$ cat src/rtl/hero_input_pkg.sv
// Shared game definitions: direction codes, attack code, button indices and
// the direction priority selector used by the hero input stage.
package hero_input_pkg;

    typedef enum logic [1:0] {
        DIR_DOWN  = 2'b00,
        DIR_UP    = 2'b01,
        DIR_RIGHT = 2'b10,
        DIR_LEFT  = 2'b11
    } dir_t;

    localparam logic [2:0] ATTACK_NONE = 3'b100;

    localparam int unsigned NUM_BTN   = 5;
    localparam int unsigned BTN_UP    = 0;
    localparam int unsigned BTN_DOWN  = 1;
    localparam int unsigned BTN_LEFT  = 2;
    localparam int unsigned BTN_RIGHT = 3;
    localparam int unsigned BTN_POWER = 4;

    typedef struct packed {
        logic up;
        logic down;
        logic left;
        logic right;
    } dir_set_t;

    // Simultaneous rises resolve up > down > left > right; no rise keeps cur.
    function automatic dir_t dir_select(input dir_set_t rise, input dir_t cur);
        dir_t sel;
        sel = cur;
        if (rise.up)
            sel = DIR_UP;
        else if (rise.down)
            sel = DIR_DOWN;
        else if (rise.left)
            sel = DIR_LEFT;
        else if (rise.right)
            sel = DIR_RIGHT;
        return sel;
    endfunction

endpackage

$ cat src/rtl/hero_input_button_debounce.sv
// One push-button: 2-flop synchroniser, stability counter, debounced level
// and a strobe marking the edge on which the level rises.
module button_debounce #(
    parameter int unsigned DEBOUNCE_CYCLES = 16
) (
    input  logic clk,
    input  logic rst,
    input  logic btn,
    output logic level,
    output logic rise
);

    localparam int unsigned CNT_W = $clog2(DEBOUNCE_CYCLES + 1);
    localparam logic [CNT_W-1:0] CNT_LAST = CNT_W'(DEBOUNCE_CYCLES - 1);

    logic             sync_meta;
    logic             sync_s;
    logic [CNT_W-1:0] cnt;
    logic             accept;

    // rise is asserted in the cycle before level goes high so that consumers
    // can register the event on the same edge that updates level.
    assign accept = (sync_s != level) && (cnt == CNT_LAST);
    assign rise   = accept && sync_s;

    always_ff @(posedge clk or posedge rst) begin
        if (rst) begin
            sync_meta <= 1'b0;
            sync_s    <= 1'b0;
            level     <= 1'b0;
            cnt       <= '0;
        end else begin
            sync_meta <= btn;
            sync_s    <= sync_meta;
            if (sync_s == level) begin
                cnt <= '0;
            end else if (accept) begin
                level <= sync_s;
                cnt   <= '0;
            end else begin
                cnt <= cnt + CNT_W'(1);
            end
        end
    end

endmodule

$ cat src/rtl/hero_input.sv
// Game input stage: debounces the five board buttons, latches hero facing on
// direction presses and emits a one-cycle power toggle pulse.
module hero_input
    import hero_input_pkg::*;
#(
    parameter int unsigned DEBOUNCE_CYCLES = 16
) (
    input  logic       clk,
    input  logic       rst,
    input  logic       btn_up,
    input  logic       btn_down,
    input  logic       btn_left,
    input  logic       btn_right,
    input  logic       btn_power,
    output logic [1:0] state_hero,
    output logic       pressing,
    output logic       pressed,
    output logic       power
);

    logic [NUM_BTN-1:0] raw;
    logic [NUM_BTN-1:0] level;
    logic [NUM_BTN-1:0] rise;
    dir_set_t           dir_rise;
    dir_t               hero_q;

    assign raw = {btn_power, btn_right, btn_left, btn_down, btn_up};

    for (genvar i = 0; i < NUM_BTN; i++) begin : g_btn
        button_debounce #(
            .DEBOUNCE_CYCLES(DEBOUNCE_CYCLES)
        ) u_debounce (
            .clk  (clk),
            .rst  (rst),
            .btn  (raw[i]),
            .level(level[i]),
            .rise (rise[i])
        );
    end

    assign dir_rise = '{
        up:    rise[BTN_UP],
        down:  rise[BTN_DOWN],
        left:  rise[BTN_LEFT],
        right: rise[BTN_RIGHT]
    };

    // Debounced levels are registered, so this OR cannot glitch.
    assign pressing = level[BTN_UP] | level[BTN_DOWN] | level[BTN_LEFT] | level[BTN_RIGHT];

    always_ff @(posedge clk or posedge rst) begin
        if (rst) begin
            hero_q  <= DIR_UP;
            pressed <= 1'b0;
            power   <= 1'b0;
        end else begin
            hero_q  <= dir_select(dir_rise, hero_q);
            pressed <= pressing;
            power   <= rise[BTN_POWER];
        end
    end

    assign state_hero = hero_q;

endmodule

$ cat config.mk
export PLATFORM = ihp-sg13g2
export DESIGN_NAME = hero_input
export DESIGN_NICKNAME = d
export VERILOG_FILES = /design/src/rtl/hero_input_pkg.sv /design/src/rtl/hero_input_button_debounce.sv /design/src/rtl/hero_input.sv
export SDC_FILE = /design/constraint.sdc
export NUM_CORES = 1
export LEC_CHECK = 0
export BUFFER_PORTS_ARGS = -buffer_cell sg13g2_buf_2
export CAP_MARGIN = 20
export CORE_ASPECT_RATIO = 1.5
export CORE_MARGIN = 24
export CORE_UTILIZATION = 24
export CTS_CLUSTER_DIAMETER = 40
export DETAILED_ROUTE_END_ITERATION = 8
export GPL_TIMING_DRIVEN = 0
export PLACE_DENSITY_LB_ADDON = 0.2
export SKIP_CTS_REPAIR_TIMING = 1
export SLEW_MARGIN = 0
export SYNTH_ARGS = -nofsm -noshare
export SYNTH_HDL_FRONTEND = slang
export SYNTH_SLANG_ARGS = --single-unit
export TNS_END_PERCENT = 50
$ cat constraint.sdc
create_clock -name clk -period 1.2 [get_ports clk]
set_input_delay 0.12 -clock clk [delete_from_list [all_inputs] [get_ports clk]]
set_output_delay 0.12 -clock clk [all_outputs]
set_load 0.03 [all_outputs]
==> results.tsv, run 1 <==
metric	value	unit
firstDrtPassIters	4	
finalHoldViolCount	0	
max-vdd-ir-drop	5.23	mV
grt_usage	2.45	%
hp-class	register to register	
grt_pass1_wl	6900	um
die_area	0.0266	mm^2
antenna_found_initial	0	
maxCapViolations	0	
r2r_start	g_btn[1].u_debounce.cnt[0]	
timing.reg2reg.setup_slack	260	ps
fp.dieH	188	um
grt_start_max_net_pins	9	
cts_root_buf	buf_4	
startpoint_type	register	
dp_hpwl	3180	um
synth_area	0.00314	mm^2
yosysTopAreaCellShare	68.7	%
tns	0	ps
vias	1020	
clk_pin_slew	50	ps
avgSynthCellArea	22.9	um^2
yosysWarnings	1	
cts_buffer_depth	2	
core-area	0.0127	mm^2
synth_ff_type	dfrbpq_1	
min_period	939	ps
drc	0	
wl_metal2	2480	um
routed_wl	4320	um
required	1300	ps
hp-start	g_btn[4].u_debounce.sync_meta	
outcome	complete, no violations	
dr_wl_metal4	10	um
hold-path-cell-count	0	
highest_layer	Metal4	
leakage	586	nW
htree_levels	3	
rsz0062_at_grt	no	
critPathKind	register to register	
cts_tree	done	
maxSlewViolCount	0	
finalSetupViolCount	0	
pwr_density_cell	786	mW/mm^2
numCtsBuffers	9	
rows	36	
n_antenna_cell	0	
grt_pass1_vias	1095	
start_util	24.8	%
ys_seq_area_share	68.7	%
critPathArrivalTime	1040	ps
synthTopCellsByArea	dfrbpq_1, nor2_1, xnor2_1	
metal3_length	1830	um
gp_congestion	0.461	
ys_types	16	
finClkSkew	3.11	ps
r2r-end	state_hero[0]	
fillCellCount	846	
worstMarginPinSlew	267	ps
syn_to_final_growth	12.3	%
reg2reg_depth	4	
yosys.area.top_type	dfrbpq_1	
grt_overflow_total	0	
drv_fanout	0	
wl_per_cell	25.0	um
syn_nets	144	
ant_nets	0	
port_buffers	11	
power	2.77	mW
nNetsFinal	178	
layout-drive-gt1-share	13.9	%
die_w	141	um
critical-path-slowest-cell	dfrbpq_1	
max_clock_freq	1.07	GHz
synth_seq_cells	44	
worstHoldEndpoint	g_btn[4].u_debounce.sync_s	
critPathMaxFanout	5	
fin_crit_sh	78.2	%
insertion_delay	230	ps
synthTopCellsByCount	dfrbpq_1, nor2_1, xnor2_1, xor2_1, inv_1	
taps	0	
drt_iter0_drc	32	
synth_cells	137	
io_pins	12	
end_kind	register	
cpPeakStageDelay	230	ps
crit_chain	nand4_1 > nor4_2 > nor3_1 > nor3_2	
via_per_inst	5.90	
relSlewSlack	89.3	%
synth.most_common_cell	dfrbpq_1	
clock-sinks	44	
[critical path: cells and delay by family, from the launching register on]
family,cells,cell delay (ps)
DFF,1,230
and+or+nand+nor,4,580
[per-stage QoR]
step	worst slack [ps]	utilization, %	hold slack, ps	cell area [um^2]	instances
2_1_floorplan	104	-	152	3140	137
3_3_place_gp	-248	25.5	184	3240	148
3_5_place_dp	255	25.9	184	3290	155
4_1_cts	236	27.1	-38.8	3440	168
5_1_grt	140	27.8	201	3520	173
6_report	261	27.8	196	3520	173
[layout make-up]
type / count / area (um^2) / share of cell area, %
inverter: 7 / 38.1 / 1.08
clock inverter: 4 / 21.8 / 0.618
multi-input combinational: 86 / 943 / 26.8
sequential: 44 / 2160 / 61.2
timing repair buffer: 23 / 232 / 6.59
clock buffer: 9 / 131 / 3.71
[kinds of logic after synthesis]
logic type / after synthesis / share of synthesized area (%)
muxes: 5 / 2.89
DFF: 44 / 68.7
and+or+nand+nor: 61 / 17.9
xor gates and xnor gates: 20 / 9.25
buffers and inverters: 7 / 1.21
[sequential cells by signal, indices dropped and copies added, names as in the netlist]
name,count
pressed,1
g_btn.u_debounce.sync_meta,5
g_btn.u_debounce.sync_s,5
power,1
g_btn.u_debounce.level,5
g_btn.u_debounce.cnt,25
state_hero,2
[worst max-delay path by stage]
| stage | from | endpoint | slack, ps | depth (start not counted) |
|---|---|---|---|---|
| after floorplan | rst | g_btn[0].u_debounce.cnt[0] | 100 | 1 |
| after global placement | rst | g_btn[4].u_debounce.cnt[1] | -250 | 2 |
| after detailed placement | g_btn[0].u_debounce.cnt[0] | state_hero[1] | 260 | 3 |
| after CTS | g_btn[0].u_debounce.cnt[0] | state_hero[1] | 240 | 3 |
| after global routing | g_btn[0].u_debounce.cnt[0] | state_hero[1] | 140 | 3 |
| final | g_btn[1].u_debounce.cnt[0] | state_hero[0] | 260 | 4 |
[layout by cell type (no fill, tap or decap), drive strengths merged, types with 6 or more instances in the layout]
cell / n
xnor2: 10
xor2: 10
inv: 11
nor2: 25
nor2b: 6
buf: 27
dfrbpq: 44
[per-layer routing]
| layer | up-vias | GRT usage [%] |
|---|---|---|
| Metal3 | 6 | 4.00 |
| Metal2 | 458 | 5.98 |
| Metal1 | 556 | - |
| Metal4 | 0 | 0 |
| Metal5 | - | 0 |
[where the power goes]
part	internal, mW	switching [mW]
sequential	2.03	0.0341
clock	0.286	0.331
combinational	0.0420	0.0461
Note: power is estimated with default switching activity, not from simulation.
==> run 2, diff against run 1 <==
Settings changed: ABC_AREA set to 1.
Clock period 1.2 ns to 0.8 ns, I/O delays scaled along.
==> run 2 against run 1 <==
Against the previous run:
- the flow now finishes with violations (negative setup slack)
- fmax grew 5.3%
- non-clock buffer count grew 25
- total power grew 49%
- count of clock-buffer cells in the layout is the same
- first-iteration DRC count grew 13%
- critical path depth grew 2
- final area grew 5.3%
- global-route usage is essentially flat
- synthesized area shrank 2.0%
- largest power group unchanged
- highest routed layer unchanged
==> results.tsv, run 2 <==
metric	value	unit	change
maxSlewViolCount	0		unchanged
rows	36		unchanged
end_kind	register		
synth_area	0.00308	mm^2	-2.0%
cpLargestDelayFamily	simple AND/OR/NAND/NOR gates		
synthTopCellsByCount	dfrbpq_1, inv_1, nor2_1		
die_w	140	um	-0.65%
ant_nets	0		unchanged
clock-sinks	44		unchanged
dp_hpwl	2960	um	-7.0%
vias	1097		+7.5%
fp.dieH	187	um	-0.74%
yosys.area.top_type	dfrbpq_1		
synthTopCellsByArea	dfrbpq_1, nor2_1, inv_1		
routed_wl	4330	um	+0.37%
dp_slack	-99.6	ps	-355 ps
worstMarginPinSlew	238	ps	-29.4 ps
synth.most_common_cell	dfrbpq_1		
htree_levels	3		unchanged
taps	0		unchanged
syn_nets	158		+9.7%
fin_ws	-91.8	ps	-353 ps
drv_fanout	0		unchanged
die_area	0.0262	mm^2	-1.4%
leakage	564	nW	-3.8%
avgSynthCellArea	20.4	um^2	-11%
max-vdd-ir-drop	4.22	mV	-19%
n_antenna_cell	0		unchanged
violations	negative setup slack		
critical-path-slowest-cell	dfrbpq_2		
critPathArrivalTime	1000	ps	-40 ps
ys_types	24		+8
crit_chain	xnor2_1 > nor2b_2 > nand3_1 > nand2_1 > nand2_1 > a21oi_2		
maxCapViolations	0		unchanged
grt_overflow_total	0		unchanged
path_depth	6		+2
synth_ff_type	dfrbpq_1		
port_buffers	11		unchanged
start_util	24.5	%	-0.23 points
antenna_found_initial	0		unchanged
hp-class	register to register		
cpPeakStageDelay	200	ps	-30 ps
regMostFlops	g_btn.u_debounce.cnt		
max_clock_freq	1.12	GHz	+5.3%
synth_cells	151		+10%
cts_buffer_depth	2		unchanged
required	910	ps	-390 ps
hold-path-cell-count	0		unchanged
fin_crit_sh	111	%	+33 points
synth_seq_cells	44		unchanged
outcome	finished with violations		
min_period	892	ps	-47.1 ps
firstDrtPassIters	4		unchanged
clk_pin_slew	40	ps	about the same
cts_root_buf	buf_4		
numCtsBuffers	9		unchanged
layout-drive-gt1-share	28.3	%	+14 points
yosysTopAreaCellShare	70.1	%	+1.4 points
power	4.12	mW	+49%
critPathKind	register to register		
grt_pass1_vias	1088		-0.64%
largest_reg_flops	25		unchanged
insertion_delay	230	ps	about the same
finalHoldViolCount	0		unchanged
cts_tree	done		
grt_pass1_wl	6540	um	-5.2%
grt_usage	2.45	%	about the same
rsz0062_at_grt	yes		
yosysWarnings	1		unchanged
ys_seq_area_share	70.1	%	+1.4 points
pwr_density_cell	1110	mW/mm^2	+41%
nNetsFinal	217		+22%
core-area	0.0125	mm^2	-1.0%
finClkSkew	4.86	ps	+1.75 ps
critPathMostFrequentCell	nand2_1		
wl_per_cell	20.4	um	-18%
io_pins	12		unchanged
cp_num_buf_inv	0		unchanged
relSlewSlack	90.5	%	+1.2 points
via_per_inst	5.17		-12%
gp_congestion	0.459		-0.39%
syn_to_final_growth	20.5	%	
drt_iter0_drc	36		+13%
grt_start_max_net_pins	9		unchanged
startpoint_type	register		
reg2reg_depth	6		+2
critPathMaxFanout	5		unchanged
finalSetupViolCount	9		+9
drc	0		unchanged
final_cell_mix	buf_1, dfrbpq_1, inv_1		
-- run 2: path summary, 6_finish.rpt --
check | from | to | slack, ps
setup / recovery | g_btn[3].u_debounce.level | state_hero[0] | -90
hold / removal | g_btn[2].u_debounce.sync_meta | g_btn[2].u_debounce.sync_s | 190
setup reg to reg | g_btn[3].u_debounce.level | state_hero[0] | -90
hold reg to reg | g_btn[2].u_debounce.sync_meta | g_btn[2].u_debounce.sync_s | 190
max in group asynchronous | rst | g_btn[4].u_debounce.cnt[2] | 230
min in group asynchronous | rst | pressed | 210
-- run 2: stage by stage --
| step | cell area, um^2 | util, % | std cells | hold slack [ps] | TNS, ps |
|---|---|---|---|---|---|
| 2_1_floorplan | 3080 | - | 151 | 112 | 0 |
| 3_3_place_gp | 3180 | 25.3 | 162 | 171 | -5140 |
| 3_5_place_dp | 3230 | 25.7 | 169 | 171 | -934 |
| 4_1_cts | 3380 | 27.0 | 182 | -80.8 | -612 |
| 5_1_grt | 3710 | 29.6 | 212 | 196 | -1200 |
| 6_report | 3710 | 29.6 | 212 | 192 | -450 |
-- run 2: cell type report --
cell class,count,area (um^2)
clock inverter,4,21.8
clock buffer,9,131
timing repair buffer,48,415
fill,851,8830
sequential,44,2180
inverter,23,136
multi-input combinational,84,824
-- run 2: routing by layer --
metal,GRT usage (%),routed length (um)
Metal2,6.65,2590
Metal4,0,32
Metal5,0,0
Metal3,3.54,1710
-- run 2: cells by family (layout without fill, tap and decap cells) --
logic type	Yosys count	count (layout)	synth area share, %
buffers and inverters	23	84	4.13
AND/OR/NAND/NOR	68	68	19.9
flip-flops	44	44	70.1
AO/OA/AOI/OAI	11	11	3.48
XOR/XNOR	5	5	2.36
-- run 2: worst reg2reg max path: stages (launching register included) --
cell and delay, ps:
dfrbpq_2 200, xnor2_1 160, nor2b_2 80, nand3_1 150, nand2_1 60, nand2_1 70
a21oi_2 70
-- run 2: power breakdown --
| group | internal (mW) | total (mW) | switching (mW) |
|---|---|---|---|
| logic | 0.0677 | 0.144 | 0.0762 |
| clock network | 0.428 | 0.900 | 0.472 |
| registers | 3.04 | 3.07 | 0.0277 |
==> run 3, diff against run 2 <==
Settings changed: SETUP_SLACK_MARGIN set to 0.4.
==> run 3 against run 2 <==
Against the previous run:
- the run still ends with negative setup slack unresolved
- combinational power is 29% higher
- sequential power is essentially flat
- total power increased by 1.6%
- non-clock buffer count up 8
- die area stayed put
- wire length increased by 2.2%
- final area grew 9.2%
- critical path type is now register to output port
- largest power group unchanged
==> results.tsv, run 3 (same netlist as run 2, synthesis figures left out) <==
metric	value	unit	change
clock-sinks	44		unchanged
maxSlewViolCount	0		unchanged
finalSetupViolCount	8		-1
antenna_found_initial	0		unchanged
grt_usage	2.41	%	-0.039 points
relSlewSlack	92.8	%	+2.3 points
finalHoldViolCount	0		unchanged
worstMarginPinSlew	181	ps	-57.0 ps
hp-class	primary input to asynchronous set/reset pin		
dp_hpwl	2960	um	+0.22%
multi_input_area	943	um^2	+15%
grt_pass1_wl	6540	um	-0.11%
max_clock_freq	1.12	GHz	about the same
htree_levels	3		unchanged
critPathArrivalTime	810	ps	-190 ps
drv_fanout	0		unchanged
gp_congestion	0.459		unchanged
grt_start_max_net_pins	9		unchanged
critPathMaxFanout	2		-3
firstDrtPassIters	3		-1
dp_slack	-137	ps	-37.5 ps
r2r-end	state_hero[0]		
grt_pass1_vias	1116		+2.6%
syn_to_final_growth	31.6	%	
fin_ws	-92.5	ps	-0.634 ps
start_util	24.5	%	unchanged
clk_pin_slew	40	ps	about the same
rsz0062_at_grt	yes		
finClkSkew	3.86	ps	-0.996 ps
fin_area	0.00405	mm^2	+9.2%
insertion_delay	230	ps	about the same
fillCellCount	848		-0.35%
register_area	0.00219	mm^2	+0.50%
max-vdd-ir-drop	9.57	mV	+130%
end_kind	output port		
core-area	0.0125	mm^2	unchanged
via_per_inst	5.05		-2.3%
timing.reg2reg.setup_slack	-80	ps	about the same
outcome	finished with violations		
cts_tree	done		
taps	0		unchanged
io_pins	12		unchanged
largest_reg_flops	25		unchanged
rows	36		unchanged
cts_root_buf	buf_4		
vias	1112		+1.4%
reg2reg_depth	6		unchanged
post_dp_cell_area	0.00324	mm^2	+0.34%
ant_nets	0		unchanged
routed_wl	4430	um	+2.2%
startpoint	g_btn[3].u_debounce.level		
required	720	ps	-190 ps
die_w	140	um	unchanged
maxCapViolations	0		unchanged
grt_overflow_total	0		unchanged
final_common_cell	buf_1		
drc	0		unchanged
drt_iter0_drc	24		-33%
port_buffers	11		unchanged
fin_crit_sh	112	%	about the same
cts_buffer_depth	2		unchanged
final_cell_mix	buf_1, dfrbpq_1, dfrbpq_2		
regMostFlops	g_btn.u_debounce.cnt		
pwr_density_cell	1030	mW/mm^2	-7.0%
min_period	892	ps	+0.634 ps
fp.dieH	187	um	unchanged
critPathKind	register to output port		
violations	negative setup slack		
leakage	547	nW	-3.0%
numCtsBuffers	9		unchanged
die_area	0.0262	mm^2	unchanged
n_antenna_cell	0		unchanged
wl_per_cell	20.1	um	-1.5%
whs	196	ps	+3.94 ps
tns	-426	ps	+24.5 ps
startpoint_type	register		
nNetsFinal	225		+3.7%
layout-drive-gt1-share	46.4	%	+18 points
r2r_start	g_btn[3].u_debounce.cnt[0]		
## run 3: cell types whose count changed in the layout (fill, tap and decap cells not counted), moves of 4 or more
cell      previous run  this run
nor3_2               2        12
dfrbpq_1            31        25
dfrbpq_2            13        19
nor2_1              20        13
nor2_2               2         9
nor3_1              11         1
buf_8                0         7
inv_1               21        17
buf_1               31        27
## run 3: power by group
part           internal, mW  total [mW]  switching, mW
combinational        0.0953       0.186         0.0906
clock                 0.428       0.921          0.492
sequential             3.05        3.08         0.0271
total                  3.57        4.18          0.610
## run 3: worst max path at each step
stage / endpoint / slack, ps / cells after the start
detailed placement: state_hero[1] / -140 / 7
CTS: state_hero[1] / -150 / 7
finish: pressing / -90 / 3
floorplan: state_hero[1] / 10 / 6
global route: state_hero[0] / -170 / 6
global placement: state_hero[1] / -110 / 6
## run 3: critical path, cell delays in order, from the launching register on
cell      delay (ps)
dfrbpq_2         200
inv_2             30
nand4_1          190
buf_2            170
## run 3: through the flow
stage,util (%),total power [mW],std cells
3_5_place_dp,25.8,3.21,169
6_report,32.3,4.18,220
4_1_cts,27.0,4.14,182
2_1_floorplan,-,3.17,151
5_1_grt,32.3,4.33,220
3_3_place_gp,25.4,3.20,162
## run 3: layout make-up
class / instances / share of cell area [%]
inverter: 23 / 3.81
sequential: 44 / 54.1
clock inverter: 4 / 0.538
timing repair buffer: 56 / 15.0
clock buffer: 9 / 3.23
multi-input combinational: 84 / 23.3
## run 3: routing by layer
metal | routed length, um | GRT usage, % | vias up
Metal1 | - | - | 651
Metal4 | 15 | 0 | 0
Metal5 | 0 | 0 | -
Metal3 | 1730 | 3.54 | 4
Metal2 | 2680 | 6.47 | 457
